`config.mk`:
```
export PLATFORM = ihp-sg13g2
export DESIGN_NAME = game_timer_sched
export DESIGN_NICKNAME = d
export VERILOG_FILES = /design/src/rtl/game_timer_pkg.sv /design/src/rtl/game_timer_sched_prescaler.sv /design/src/rtl/game_timer_sched.sv
export SDC_FILE = /design/constraint.sdc
export NUM_CORES = 1
export LEC_CHECK = 0
export BUFFER_PORTS_ARGS = -buffer_cell sg13g2_buf_2
export CORE_MARGIN = 20
export CORE_UTILIZATION = 60
export DETAILED_ROUTE_END_ITERATION = 16
export GPL_TIMING_DRIVEN = 0
export PLACE_DENSITY = 0.81
export SLEW_MARGIN = 10
export SYNTH_ARGS = -nofsm -noshare
export SYNTH_HDL_FRONTEND = slang
export SYNTH_HIERARCHICAL = 1
export SYNTH_SLANG_ARGS = --single-unit
```
`constraint.sdc`:
```
create_clock -name clk -period 1.7 [get_ports clk]
set_input_delay 0.17 -clock clk [delete_from_list [all_inputs] [get_ports clk]]
set_output_delay 0.17 -clock clk [all_outputs]
set_load 0.005 [all_outputs]
```
`src/rtl/game_timer_pkg.sv`:
```
// game_timer_pkg
//   Shared definitions for the Morse game timer scheduler: the channel state
//   encoding (the game FSM never uses T_WAIT) and the counter widths.
package game_timer_pkg;

  typedef enum logic [1:0] {
    T_IDLE = 2'd0,
    T_WAIT = 2'd1,
    T_RUN  = 2'd2,
    T_DONE = 2'd3
  } tstate_t;

  localparam int GAME_CNT_W = 7;
  localparam int SHOW_CNT_W = 4;

endpackage

```
`src/rtl/game_timer_sched_prescaler.sv`:
```
// tick_prescaler
//   Shared 1 s prescaler. Counts 0..TICK_DIV-1 while `run` is high and emits
//   a single-cycle `tick` on the last count; held at 0 while `run` is low.
//   Optional feature macro: GAME_TIMER_PAUSE_EN adds `pause`, which freezes
//   the count (keeping its phase) and suppresses `tick`.
// Ports:
//   clk   in  system clock
//   rst   in  asynchronous active-low reset
//   run   in  at least one timer channel is running
//   pause in  (GAME_TIMER_PAUSE_EN only) freeze the prescaler
//   tick  out one-cycle pulse once per TICK_DIV running cycles
module tick_prescaler #(
  parameter int TICK_DIV = 50_000_000
) (
  input  logic clk,
  input  logic rst,
  input  logic run,
`ifdef GAME_TIMER_PAUSE_EN
  input  logic pause,
`endif
  output logic tick
);

  localparam int CW = (TICK_DIV > 1) ? $clog2(TICK_DIV) : 1;
  localparam logic [CW-1:0] LAST = CW'(TICK_DIV - 1);

  logic [CW-1:0] count;
  logic          hold;

`ifdef GAME_TIMER_PAUSE_EN
  assign hold = pause;
`else
  assign hold = 1'b0;
`endif

  assign tick = run && !hold && (count == LAST);

  // Holding (rather than clearing) during pause keeps the period phase, so a
  // pause delays expiry by exactly its own length.
  always_ff @(posedge clk or negedge rst) begin
    if (!rst)               count <= '0;
    else if (!run)          count <= '0;
    else if (hold)          count <= count;
    else if (count == LAST) count <= '0;
    else                    count <= count + CW'(1);
  end

endmodule

```
`src/rtl/game_timer_sched.sv`:
```
// game_timer_sched
//   Timer scheduler for the Morse game controller. One shared prescaler
//   serves the game-length timer and two display windows; only one display
//   window runs at a time, with window 1 winning simultaneous requests.
//   Optional feature macro: GAME_TIMER_PAUSE_EN adds input `pause`.
// Ports:
//   clk               in  system clock
//   rst               in  asynchronous active-low reset
//   enable            in  game-timer request (level)
//   enable5_1/_2      in  display window requests (level)
//   pause             in  (GAME_TIMER_PAUSE_EN only) freeze all timing
//   timeout           out game time expired (level)
//   FiveSecTimeout_1  out window 1 expired (level)
//   FiveSecTimeout_2  out window 2 expired (level)
//   game_secs_left    out remaining game ticks, 0 outside RUN
//   show_busy         out a display window is running
module game_timer_sched
  import game_timer_pkg::*;
#(
  parameter int TICK_DIV  = 50_000_000,
  parameter int GAME_SECS = 60,
  parameter int SHOW_SECS = 5
) (
  input  logic                  clk,
  input  logic                  rst,
  input  logic                  enable,
  input  logic                  enable5_1,
  input  logic                  enable5_2,
`ifdef GAME_TIMER_PAUSE_EN
  input  logic                  pause,
`endif
  output logic                  timeout,
  output logic                  FiveSecTimeout_1,
  output logic                  FiveSecTimeout_2,
  output logic [GAME_CNT_W-1:0] game_secs_left,
  output logic                  show_busy
);

  localparam logic [GAME_CNT_W-1:0] GAME_LOAD = GAME_CNT_W'(GAME_SECS);
  localparam logic [SHOW_CNT_W-1:0] SHOW_LOAD = SHOW_CNT_W'(SHOW_SECS);

  tstate_t               game_st, game_st_nx;
  logic [GAME_CNT_W-1:0] game_cnt, game_cnt_nx;
  tstate_t               show_st    [2];
  tstate_t               show_st_nx [2];
  logic [SHOW_CNT_W-1:0] show_cnt    [2];
  logic [SHOW_CNT_W-1:0] show_cnt_nx [2];

  logic [1:0] show_en, show_run, show_elig, show_grant;
  logic       any_run, tick;

  assign show_en     = {enable5_2, enable5_1};
  assign show_run[0] = (show_st[0] == T_RUN);
  assign show_run[1] = (show_st[1] == T_RUN);
  assign any_run     = (game_st == T_RUN) || (|show_run);

  tick_prescaler #(.TICK_DIV(TICK_DIV)) u_prescaler (
    .clk  (clk),
    .rst  (rst),
    .run  (any_run),
`ifdef GAME_TIMER_PAUSE_EN
    .pause(pause),
`endif
    .tick (tick)
  );

  // A channel in DONE does not block the other one; only RUN does.
  assign show_elig[0] = show_en[0] && (show_st[0] == T_IDLE || show_st[0] == T_WAIT) && !show_run[1];
  assign show_elig[1] = show_en[1] && (show_st[1] == T_IDLE || show_st[1] == T_WAIT) && !show_run[0];
  assign show_grant   = {show_elig[1] && !show_elig[0], show_elig[0]};

  always_ff @(posedge clk or negedge rst) begin
    if (!rst) begin
      game_st     <= T_IDLE;
      game_cnt    <= '0;
      show_st[0]  <= T_IDLE;
      show_st[1]  <= T_IDLE;
      show_cnt[0] <= '0;
      show_cnt[1] <= '0;
    end else begin
      game_st     <= game_st_nx;
      game_cnt    <= game_cnt_nx;
      show_st[0]  <= show_st_nx[0];
      show_st[1]  <= show_st_nx[1];
      show_cnt[0] <= show_cnt_nx[0];
      show_cnt[1] <= show_cnt_nx[1];
    end
  end

  // Game FSM: a dropped enable wins over everything, including the expiry
  // tick, so a request released on the expiry edge never raises `timeout`.
  always_comb begin
    game_st_nx  = game_st;
    game_cnt_nx = game_cnt;
    if (!enable) begin
      game_st_nx  = T_IDLE;
      game_cnt_nx = '0;
    end else begin
      case (game_st)
        T_IDLE: begin
          game_st_nx  = T_RUN;
          game_cnt_nx = GAME_LOAD;
        end
        T_RUN: begin
          if (tick) begin
            if (game_cnt == GAME_CNT_W'(1)) begin
              game_st_nx  = T_DONE;
              game_cnt_nx = '0;
            end else begin
              game_cnt_nx = game_cnt - GAME_CNT_W'(1);
            end
          end
        end
        default: ;
      endcase
    end
  end

  // Show FSMs: an ungranted request parks in WAIT and is re-evaluated every
  // cycle, so it starts on the edge after the other window leaves RUN.
  always_comb begin
    for (int i = 0; i < 2; i++) begin
      show_st_nx[i]  = show_st[i];
      show_cnt_nx[i] = show_cnt[i];
      if (!show_en[i]) begin
        show_st_nx[i]  = T_IDLE;
        show_cnt_nx[i] = '0;
      end else begin
        case (show_st[i])
          T_IDLE, T_WAIT: begin
            if (show_grant[i]) begin
              show_st_nx[i]  = T_RUN;
              show_cnt_nx[i] = SHOW_LOAD;
            end else begin
              show_st_nx[i]  = T_WAIT;
            end
          end
          T_RUN: begin
            if (tick) begin
              if (show_cnt[i] == SHOW_CNT_W'(1)) begin
                show_st_nx[i]  = T_DONE;
                show_cnt_nx[i] = '0;
              end else begin
                show_cnt_nx[i] = show_cnt[i] - SHOW_CNT_W'(1);
              end
            end
          end
          default: ;
        endcase
      end
    end
  end

  assign timeout          = (game_st == T_DONE);
  assign FiveSecTimeout_1 = (show_st[0] == T_DONE);
  assign FiveSecTimeout_2 = (show_st[1] == T_DONE);
  assign game_secs_left   = (game_st == T_RUN) ? game_cnt : '0;
  assign show_busy        = |show_run;

endmodule

```
==> results by group, run 1 <==
Placed design
  • Port Buffers: 15
  • Placer Congestion: 0.4701
  • Hpwl dp: a little over 6 mm

Power
  • Total chip power: ~0.0024 W
  • Max VDD drop: between 5 and 6 mV
  • Power Density: about 410 nW/µm²
  • Pleak: 169.7 nW

GRT
  • Initial antenna violation count: 0
  • Grt ovf: 0
  • GR Util All Layers: between 6 and 7%
  • Number of global-route vias before repair: 2,310
  • First-pass GRT wire length: roughly 14 mm
  • Maximum number of pins on one net before global-route repair: 9

Timing
  • Setup violators final: 0
  • Slew HR: 86.90%
  • Slew @ Worst Pin: approximately 330 ps
  • Final TNS setup: 0 ps
  • Min Hold Slack: 118.2 ps
  • Final min period: roughly 1600 ps
  • Final hold vios: 0
  • Fin crit share: just under 100%
  • Max-fanout violation count: 0
  • Fmax: 607.8 MHz
  • Fin. max-slew vios: 0
  • Final Skew: approximately 6.2 ps

Clocking
  • Clock tree from TritonCTS: done
  • Worst-Skew Late Latency: between 200 and 250 ps
  • Clk buf depth: 2
  • Post-cts hold buffer count: 0
  • CTS Buf Count: 9
  • CTS root buffer: buf_4
  • # H-tree levels: 3
  • Clock transition at path regs: around 50 ps
  • Sink Count: 47

Yosys
  • Xor/xnor cell area share of the yosys netlist: approximately 4.3%
  • Syn avg cell area: between 15 and 20 µm²
  • Synth Instances: just over 300
  • Complex-gate fraction of the synthesized area: a little under an eighth
  • Mux share of post-synthesis cell area: 0.7603%
  • Simple-gate share of the synthesized area: a little under a third
  • Syn_nets: 316
  • Sequential-to-total area share from yosys stat: 45.95%
  • Synth unique cells: 38
  • Largest family of logic cells by synthesized area: simple AND/OR/NAND/NOR gates
  • Yosys warning total: 4
  • #FFs+latches synth: 47
  • Mapped Area: about 5000 µm²

Finish
  • Nets@finish: 400
  • Area of the multi-input gates: around 2400 µm²
  • FF/Latch Area: between 2000 and 2500 µm²
  • Fraction of layout cells with a size suffix above 1: ~16%
  • Number of diodes: 0
  • Filler instances: 356
  • Layout area overhead: 15.35%

Job
  • Max_cap viols: 0

Routing
  • # DRC: 0
  • Via density per instance: between 6 and 7
  • Vias: approximately 2,600
  • ANT nets after route: 0
  • 1st-iter DRT viols: 130
  • Drt first pass iters: 4
  • Final WL: between 9 and 10 mm
  • Routed len/inst: approximately 23 µm

Die
  • CORE AREA: a little under 8000 µm²
  • Die Height: between 100 and 150 µm
  • Die Wd: 131.4 µm
  • Starting Density: between 60% and 70%
  • Die area: ~17,000 µm²
  • Ports: 16
  • Tap cells: 0
  • Rows: 23

Worst setup path
  • Startpoint types: register
  • Worst EP required: about 1800 ps
  • CP arrival: 1730 ps
  • Worst Setup End Kind: register
  • Crit Path Class: reg2reg
  • Worst reg2reg startpoint: u_prescaler/count[25]$_DFF_PN0_
  • CP max FO: 8
  • CP startpoint: u_prescaler/count[25]$_DFF_PN0_

Outcome
  • Status: finished clean

Worst hold path
  • HP Start: enable
  • Type of the worst min-delay path: in2reg
[cells in the final DEF, fill, tap and decap left out, types with 3 or more instances in the layout]
cell / n
nor4_1: 4
xnor2_1: 10
nor2b_1: 4
nor2_1: 29
or3_1: 7
nor3_1: 14
nor2b_2: 3
buf_2: 18
buf_4: 12
and3_1: 7
and4_1: 4
buf_8: 5
nand2b_1: 6
inv_1: 24
nand3_1: 14
dfrbpq_1: 39
and2_1: 16
o21ai_1: 29
nand3b_1: 5
nor3_2: 3
nand2_1: 9
xor2_1: 5
nand4_1: 18
buf_1: 58
a221oi_1: 13
dfrbpq_2: 8
a21oi_1: 11
nor4_2: 3
[cells in the mapped netlist (all sizes together)]
cell,count,share of area [%]
dfrbpq,47,46
nor2,30,4.4
o21ai,29,5.2
inv,24,2.6
nand4,18,3.9
and2,17,3.1
nor3,17,3.2
nand3,14,2.5
a221oi,13,3.8
buf,12,4.1
a21oi,11,2.0
nand2,11,1.6
xnor2,10,2.9
and3,9,2.3
or3,8,2.1
nand2b,7,1.4
nor2b,7,1.5
nor4,7,2.0
nand3b,5,1.3
xor2,5,1.4
and4,4,1.2
a22oi,2,0.43
mux2,2,0.76
or2,2,0.40
[power by group]
group,switching (W),internal (W)
sequential,0.0000471,0.00160
clock,0.000237,0.000197
combinational,0.000158,0.000146
[cell families after synthesis]
| kind of cell | after synthesis |
|---|---|
| XOR/XNOR | 15 |
| flip-flops | 47 |
| buffers and inverters | 36 |
| AND/OR/NAND/NOR | 156 |
| AO/OA/AOI/OAI | 55 |
| multiplexers | 2 |
[layout make-up]
| type | instances | area share, % |
|---|---|---|
| plain buffers | 11 | 3.170 |
| clock buffers | 9 | 2.260 |
| clock inverters | 1 | 0.09416 |
| multi-input cells | 228 | 41.59 |
| flip-flops and latches | 47 | 40.08 |
| repair buffers | 74 | 10.51 |
| inverters | 24 | 2.291 |
[per-layer routing]
layer / wire (µm) / share of wire [%] / global-route usage, % / vias to the layer above
Metal1: - / - / - / 1317
Metal3: 3736 / 41 / 9.880 / 92
Metal2: 4944 / 54 / 18.28 / 1223
Metal5: 0 / 0 / 0 / -
Metal4: 413 / 4.5 / 0 / 0
[critical path, cell delays in order (launching register included)]
cell      delay (ps)
dfrbpq_1         200
nor2b_1          130
nand4_1          200
nor4_2           230
and2_2           160
buf_8             70
buf_8             80
nor2b_2           50
nor2_2           120
o21ai_1           80
a221oi_1         170
[timing repair]
item | 4_1_cts | 5_1_grt
pin swaps | 5 | 9
endpoints found under the setup margin | 17 | 13
gates cloned | 0 | 0
setup buffers | 4 | 36
endpoints found under the hold margin | 0 | 0
gates resized for setup | 10 | 14
[flip-flops by register name, summed over array words and instances, names as in the netlist]
| signal | count |
|---|---|
| show_st | 4 |
| show_cnt | 8 |
| game_cnt | 7 |
| game_st | 2 |
| u_prescaler/count | 26 |
[worst paths after layout]
kind,to,slack [ps],cells past startpoint
setup / recovery,game_cnt[4]$_DFFE_PN0P_,50,10
min in group asynchronous,u_prescaler/count[18]$_DFF_PN0_,440,3
hold / removal,game_cnt[5]$_DFFE_PN0P_,120,3
max in group asynchronous,u_prescaler/count[1]$_DFF_PN0_,890,4
setup reg to reg,game_cnt[4]$_DFFE_PN0P_,50,10
hold reg to reg,show_cnt[3]$_DFFE_PN0P_,320,2
[metrics by stage]
stage	std cells	cell area, µm²	setup slack, ps	util (%)
after global routing	394	5781	-65.40	72.91
after floorplan	311	5011	184.5	-
after detailed placement	345	5285	-464.9	66.66
final	394	5781	54.67	72.91
after CTS	359	5487	2.754	69.20
after global placement	326	5147	-82.91	64.92
Note: power is estimated with default switching activity, not from simulation.
==> run 2, diff against run 1 <==
ABC_AREA = 1   (was unset)
PLACE_DENSITY = 0.82   (was 0.81)
==> results by group, run 2 <==
Finish
  • Layout area overhead: 12.23%
  • Commonest non-fill, non-tap cell in the layout: nor2_1
  • Fraction of layout cells with a size suffix above 1: between 10% and 20%
  • Largest Register: u_prescaler/count
  • Number of diodes: 0
  • Nets@finish: 366
  • Area of the multi-input gates: ~1900 µm²
  • Filler instances: about 370
  • Post-layout util: approximately 70%
  • Max reg flops: 26
  • Most frequent cells in the layout: nor2_1, dfrbpq_1, inv_1
  • Biggest registers after layout: u_prescaler/count x26, show_cnt x8, game_cnt x7
  • FF/Latch Area: ~2300 µm²

Clocking
  • CTS root buffer: buf_4
  • Worst-Skew Late Latency: 230 ps
  • Clock tree from TritonCTS: done
  • # H-tree levels: 3
  • Sink Count: 47
  • CTS Buf Count: 9
  • Post-cts hold buffer count: 0
  • Clock transition at path regs: approximately 50 ps
  • Clk buf depth: 2

Worst setup path
  • CP max FO: 5
  • Worst path slowest cell: dfrbpq_2
  • Critical Path Max Stage Delay: ~200 ps
  • Crit Path Class: reg2reg
  • Startpoint types: register
  • CP Cell Sequence: nand2_2 -> nor3_2 -> nand4_1 -> nor3_2 -> nand4_1 -> nor3_2 -> nand3_1 -> buf_4 -> nor3_2 -> buf_1 -> o21ai_1 -> nor2b_1
  • CP arrival: about 1700 ps
  • Worst Setup End Kind: register
  • Most used cell, CP: nor3_2
  • Worst EP required: approximately 1800 ps

Placed design
  • Placer Congestion: roughly 0.48
  • Hpwl dp: roughly 5.2 mm
  • Port Buffers: 15

Outcome
  • Status: finished clean

GRT
  • Number of global-route vias before repair: ~2,100
  • Initial antenna violation count: 0
  • First-pass GRT wire length: around 12 mm
  • Grt ovf: 0
  • Maximum number of pins on one net before global-route repair: 9
  • GR Util All Layers: about 6.5%

Die
  • Die Height: around 130 µm
  • CORE AREA: between 7000 and 8000 µm²
  • Ports: 16
  • Starting Density: between 60 and 70%
  • Tap cells: 0
  • Die Wd: roughly 130 µm
  • Die area: about 16,000 µm²
  • Rows: 22

Yosys
  • Top-count cell post-synth: nor2_1
  • Sequential-to-total area share from yosys stat: between 50% and 60%
  • Main synth FF type: dfrbpq_1
  • Syn_nets: 310
  • Share of the synthesized area in the top cell type: between 50% and 60%
  • Synth Instances: around 310
  • Synth top area cells: dfrbpq_1, nor2_1, nand2_1
  • Syn avg cell area: 14.50 µm²
  • Mapped Area: about 4400 µm²
  • Synth unique cells: 24
  • Largest area contributor in the netlist: dfrbpq_1
  • Yosys warning total: 4
  • Post-synth top cells: nor2_1, dfrbpq_1, inv_1
  • #FFs+latches synth: 47

Power
  • Max VDD drop: about 5.8 mV
  • Power Density: a little under 600 nW/µm²
  • Pleak: around 150 nW

Routing
  • # DRC: 0
  • ANT nets after route: 0
  • Routed len/inst: ~20 µm
  • Via density per instance: around 5.8
  • Final WL: slightly above 7 mm
  • Drt first pass iters: 4
  • 1st-iter DRT viols: between 100 and 150
  • Vias: between 2,000 and 2,500

Timing
  • Max-fanout violation count: 0
  • Setup violators final: 0
  • Fin. max-slew vios: 0
  • Final min period: around 1600 ps
  • Slew HR: about 90%
  • Final hold vios: 0
  • Slew @ Worst Pin: 241.9 ps
  • Fin crit share: 93.65%
  • Fmax: around 630 MHz
  • Final TNS setup: 0 ps
  • RSZ-0062 raised after global routing: true
  • Final Skew: between 6 and 7 ps

Job
  • Max_cap viols: 0

Worst hold path
  • Type of the worst min-delay path: in2reg
run 2: changes by cell type in the layout (fill, tap and decap cells not counted), sizes merged, moves of 11 or more:
cell and delta:
and2 -15, a221oi -13, nor2 +23, nor3 +11
o21ai -12, nand2 +37, nand4 -15, buf -39
inv +23
run 2: layout make-up:
cell class                      instances  area share [%]
Sequential cell                        47           46.47
Multi-Input combinational cell        210           37.88
Timing Repair Buffer                   45           7.313
Inverter                               47           5.448
Clock buffer                            9           2.633
Buffer                                  1          0.1463
Clock inverter                          1          0.1097
run 2: cell families after synthesis:
kind of cell | count (synthesis) | share of synthesized area [%]
XOR/XNOR | 5 | 1.641
buffers and inverters | 48 | 6.155
AO/OA/AOI/OAI | 29 | 6.196
AND/OR/NAND/NOR | 176 | 33.94
flip-flops | 47 | 52.07
run 2: what timing repair did:
item	in CTS	in global routing
resized for setup	5	8
setup endpoints to repair	15	20
pin swaps	8	12
setup buffers	14	7
run 2: stage by stage:
stage,worst slack (ps),hold WS (ps),total power (W),cell area [µm²],std cells
final,107.9,130.0,0.002882,4962,360
after global placement,-286.8,274.2,0.002399,4558,320
after detailed placement,-401.5,274.9,0.002445,4645,332
after CTS,1.064,117.0,0.002871,4912,356
after global routing,-61.03,128.4,0.003036,4962,360
after floorplan,-17.95,249.4,0.002253,4422,305
run 2: layer usage:
metal / routed length (µm) / global-route usage [%] / up-vias / part of all wire, %
Metal3: 2836 / 9.667 / 53 / 40
Metal4: 256 / 0.1203 / 0 / 3.6
Metal2: 4032 / 17.06 / 893 / 57
Metal5: 0 / 0 / - / 0
Metal1: - / - / 1124 / -
run 2: where the power goes:
part	total [W]	internal, W	switching, W
Combinational	0.000604	0.000224	0.000381
Sequential	0.00185	0.00175	0.000103
Clock	0.000424	0.000196	0.000227
run 2: path summary, 6_finish.rpt:
| kind | startpoint | to | slack (ps) | depth (start not counted) |
|---|---|---|---|---|
| hold / removal | enable5_2 | show_st[0]$_DFFE_PN0P_ | 130 | 3 |
| max in group asynchronous | rst | show_cnt[3]$_DFFE_PN0P_ | 1140 | 3 |
| hold reg to reg | u_prescaler/count[3]$_DFF_PN0_ | u_prescaler/count[3]$_DFF_PN0_ | 310 | 2 |
| min in group asynchronous | rst | show_st[1]$_DFFE_PN0P_ | 260 | 2 |
| setup / recovery | u_prescaler/count[1]$_DFF_PN0_ | u_prescaler/count[24]$_DFF_PN0_ | 110 | 12 |
| setup reg to reg | u_prescaler/count[1]$_DFF_PN0_ | u_prescaler/count[24]$_DFF_PN0_ | 110 | 12 |
run 2: critical path, delay by kind of cell (launching register included):
family / cells / cell delay, ps
AOI/OAI and AO/OA: 1 / 60
buffers and inverters: 2 / 230
DFF: 1 / 200
and+or+nand+nor: 9 / 990
==> run 3, diff against run 2 <==
CORE_MARGIN = unset   (was 20)
==> results by group, run 3 (synthesis gave the netlist of run 2 again) <==
Outcome
  • Status: finished clean

Finish
  • Biggest registers after layout: u_prescaler/count x26, show_cnt x8, game_cnt x7
  • Largest Register: u_prescaler/count
  • Area of the multi-input gates: approximately 1900 µm²
  • Layout area overhead: 12.47%
  • Filler instances: about 340
  • FF/Latch Area: between 2000 and 2500 µm²
  • Number of diodes: 0
  • Max reg flops: 26
  • Commonest non-fill, non-tap cell in the layout: nor2_1
  • Nets@finish: 368
  • Most frequent cells in the layout: nor2_1, dfrbpq_1, inv_1
  • Final Non-Filler Cells: ~360
  • Fraction of layout cells with a size suffix above 1: 15.47%

GRT
  • Maximum number of pins on one net before global-route repair: 9
  • Initial antenna violation count: 0
  • First-pass GRT wire length: 11.84 mm
  • GR Util All Layers: under 10%
  • Number of global-route vias before repair: 2,116
  • Grt ovf: 0

Die
  • Die Wd: between 100 and 150 µm
  • CORE AREA: just over 7000 µm²
  • Ports: 16
  • Rows: 22
  • Die area: 14,600 µm²
  • Die Height: roughly 120 µm
  • Starting Density: between 60% and 70%
  • Tap cells: 0

Worst setup path
  • CP arrival: 1780 ps
  • CP max FO: 5
  • Worst Setup End Kind: register
  • Crit Path Class: reg2reg
  • Worst EP required: between 1500 and 2000 ps
  • Most used cell, CP: nor3_2
  • Worst path slowest cell: nand4_1
  • Critical Path Max Stage Delay: 200 ps
  • CP top delay family: simple AND/OR/NAND/NOR gates
  • CP Cell Sequence: nand2_2 -> nor3_2 -> nand4_1 -> nor3_2 -> nand4_1 -> nor3_2 -> nand3_1 -> buf_4 -> nor3_2 -> buf_1 -> o21ai_1 -> nor2b_1
  • Startpoint types: register
  • Buf/Inv on CP: 2

Routing
  • Vias: roughly 2,100
  • 1st-iter DRT viols: 110
  • Drt first pass iters: 4
  • # DRC: 0
  • ANT nets after route: 0
  • Metal2 Wirelength: 3.929 mm
  • Final WL: 7.038 mm
  • Wire length on Metal3: roughly 2.8 mm
  • Via density per instance: between 5 and 6
  • Routed len/inst: 19.44 µm
  • Routed wl Metal4: 263 µm

Power
  • Max VDD drop: ~5.6 mV
  • Total chip power: approximately 0.0029 W
  • Power Density: approximately 580 nW/µm²
  • Pleak: roughly 160 nW

Placed design
  • Port Buffers: 15
  • Hpwl dp: 5.178 mm
  • Placed cells: approximately 330
  • Placer Congestion: ~0.47

Clocking
  • Post-cts hold buffer count: 0
  • Clock transition at path regs: about 50 ps
  • Clock tree from TritonCTS: done
  • Clk buf depth: 2
  • Sink Count: 47
  • CTS Buf Count: 9
  • # H-tree levels: 3
  • Worst-Skew Late Latency: about 220 ps
  • CTS root buffer: buf_4

Timing
  • Slew @ Worst Pin: between 200 and 250 ps
  • Fin. max-slew vios: 0
  • Slew HR: 90.22%
  • Final TNS setup: 0 ps
  • Final Skew: just over 5 ps
  • Fmax: 594.5 MHz
  • RSZ-0062 raised after global routing: true
  • Min Hold Slack: approximately 140 ps
  • Final hold vios: 0
  • Max-fanout violation count: 0
  • Final min period: ~1700 ps
  • Fin crit share: around 99%
  • Setup violators final: 0

Worst hold path
  • Type of the worst min-delay path: in2reg

Job
  • Max_cap viols: 0
==> run 3: cell types whose count changed in the layout (fill, tap and decap cells not counted), sizes merged <==
cell	delta
buf	+2
==> run 3: layout make-up <==
| class | instances | area share (%) |
|---|---|---|
| Sequential cell | 47 | 46.33 |
| Multi-Input combinational cell | 210 | 37.72 |
| Timing Repair Buffer | 47 | 7.625 |
| Inverter | 47 | 5.436 |
| Clock buffer | 9 | 2.627 |
| Buffer | 1 | 0.1459 |
| Clock inverter | 1 | 0.1094 |
==> run 3: final timing paths <==
path | from | cells after the start | end | slack [ps]
max | u_prescaler/count[0]$_DFF_PN0_ | 12 | u_prescaler/count[24]$_DFF_PN0_ | 20
min | enable5_2 | 3 | show_st[0]$_DFFE_PN0P_ | 140
max reg2reg | u_prescaler/count[0]$_DFF_PN0_ | 12 | u_prescaler/count[24]$_DFF_PN0_ | 20
min reg2reg | u_prescaler/count[8]$_DFF_PN0_ | 2 | u_prescaler/count[8]$_DFF_PN0_ | 310
max in group asynchronous | rst | 3 | u_prescaler/count[12]$_DFF_PN0_ | 1100
min in group asynchronous | rst | 2 | u_prescaler/count[25]$_DFF_PN0_ | 260
==> run 3: what timing repair did <==
action / CTS / global route
gates resized for setup: 3 / 9
pin swaps: 9 / 8
endpoints found under the setup margin: 15 / 25
setup buffers: 17 / 6
==> run 3: per-stage QoR <==
step / util [%] / instance area, µm² / worst slack, ps
after global routing: 69.99 / 4973 / -139.8
after global placement: 64.15 / 4558 / -301.1
after CTS: 69.20 / 4917 / 0.9575
after detailed placement: 65.27 / 4638 / -373.5
final: 69.99 / 4973 / 17.97
after floorplan: - / 4422 / -17.95
==> run 3: layer usage <==
metal	track usage [%]	part of all wire, %
Metal2	19.10	56
Metal3	10.65	40
Metal4	0	3.7
Metal5	0	0
==> run 3: report_power, final <==
part	internal, W	switching, W
clock	0.000196	0.000230
combinational	0.000221	0.000369
sequential	0.00175	0.0000978
==> run 3: worst reg2reg max path: cells and delay by family, from the launching register on <==
family / cells / stage delay, ps
flip-flops: 1 / 190
buffers and inverters: 2 / 230
AO/OA/AOI/OAI: 1 / 60
AND/OR/NAND/NOR: 9 / 1080
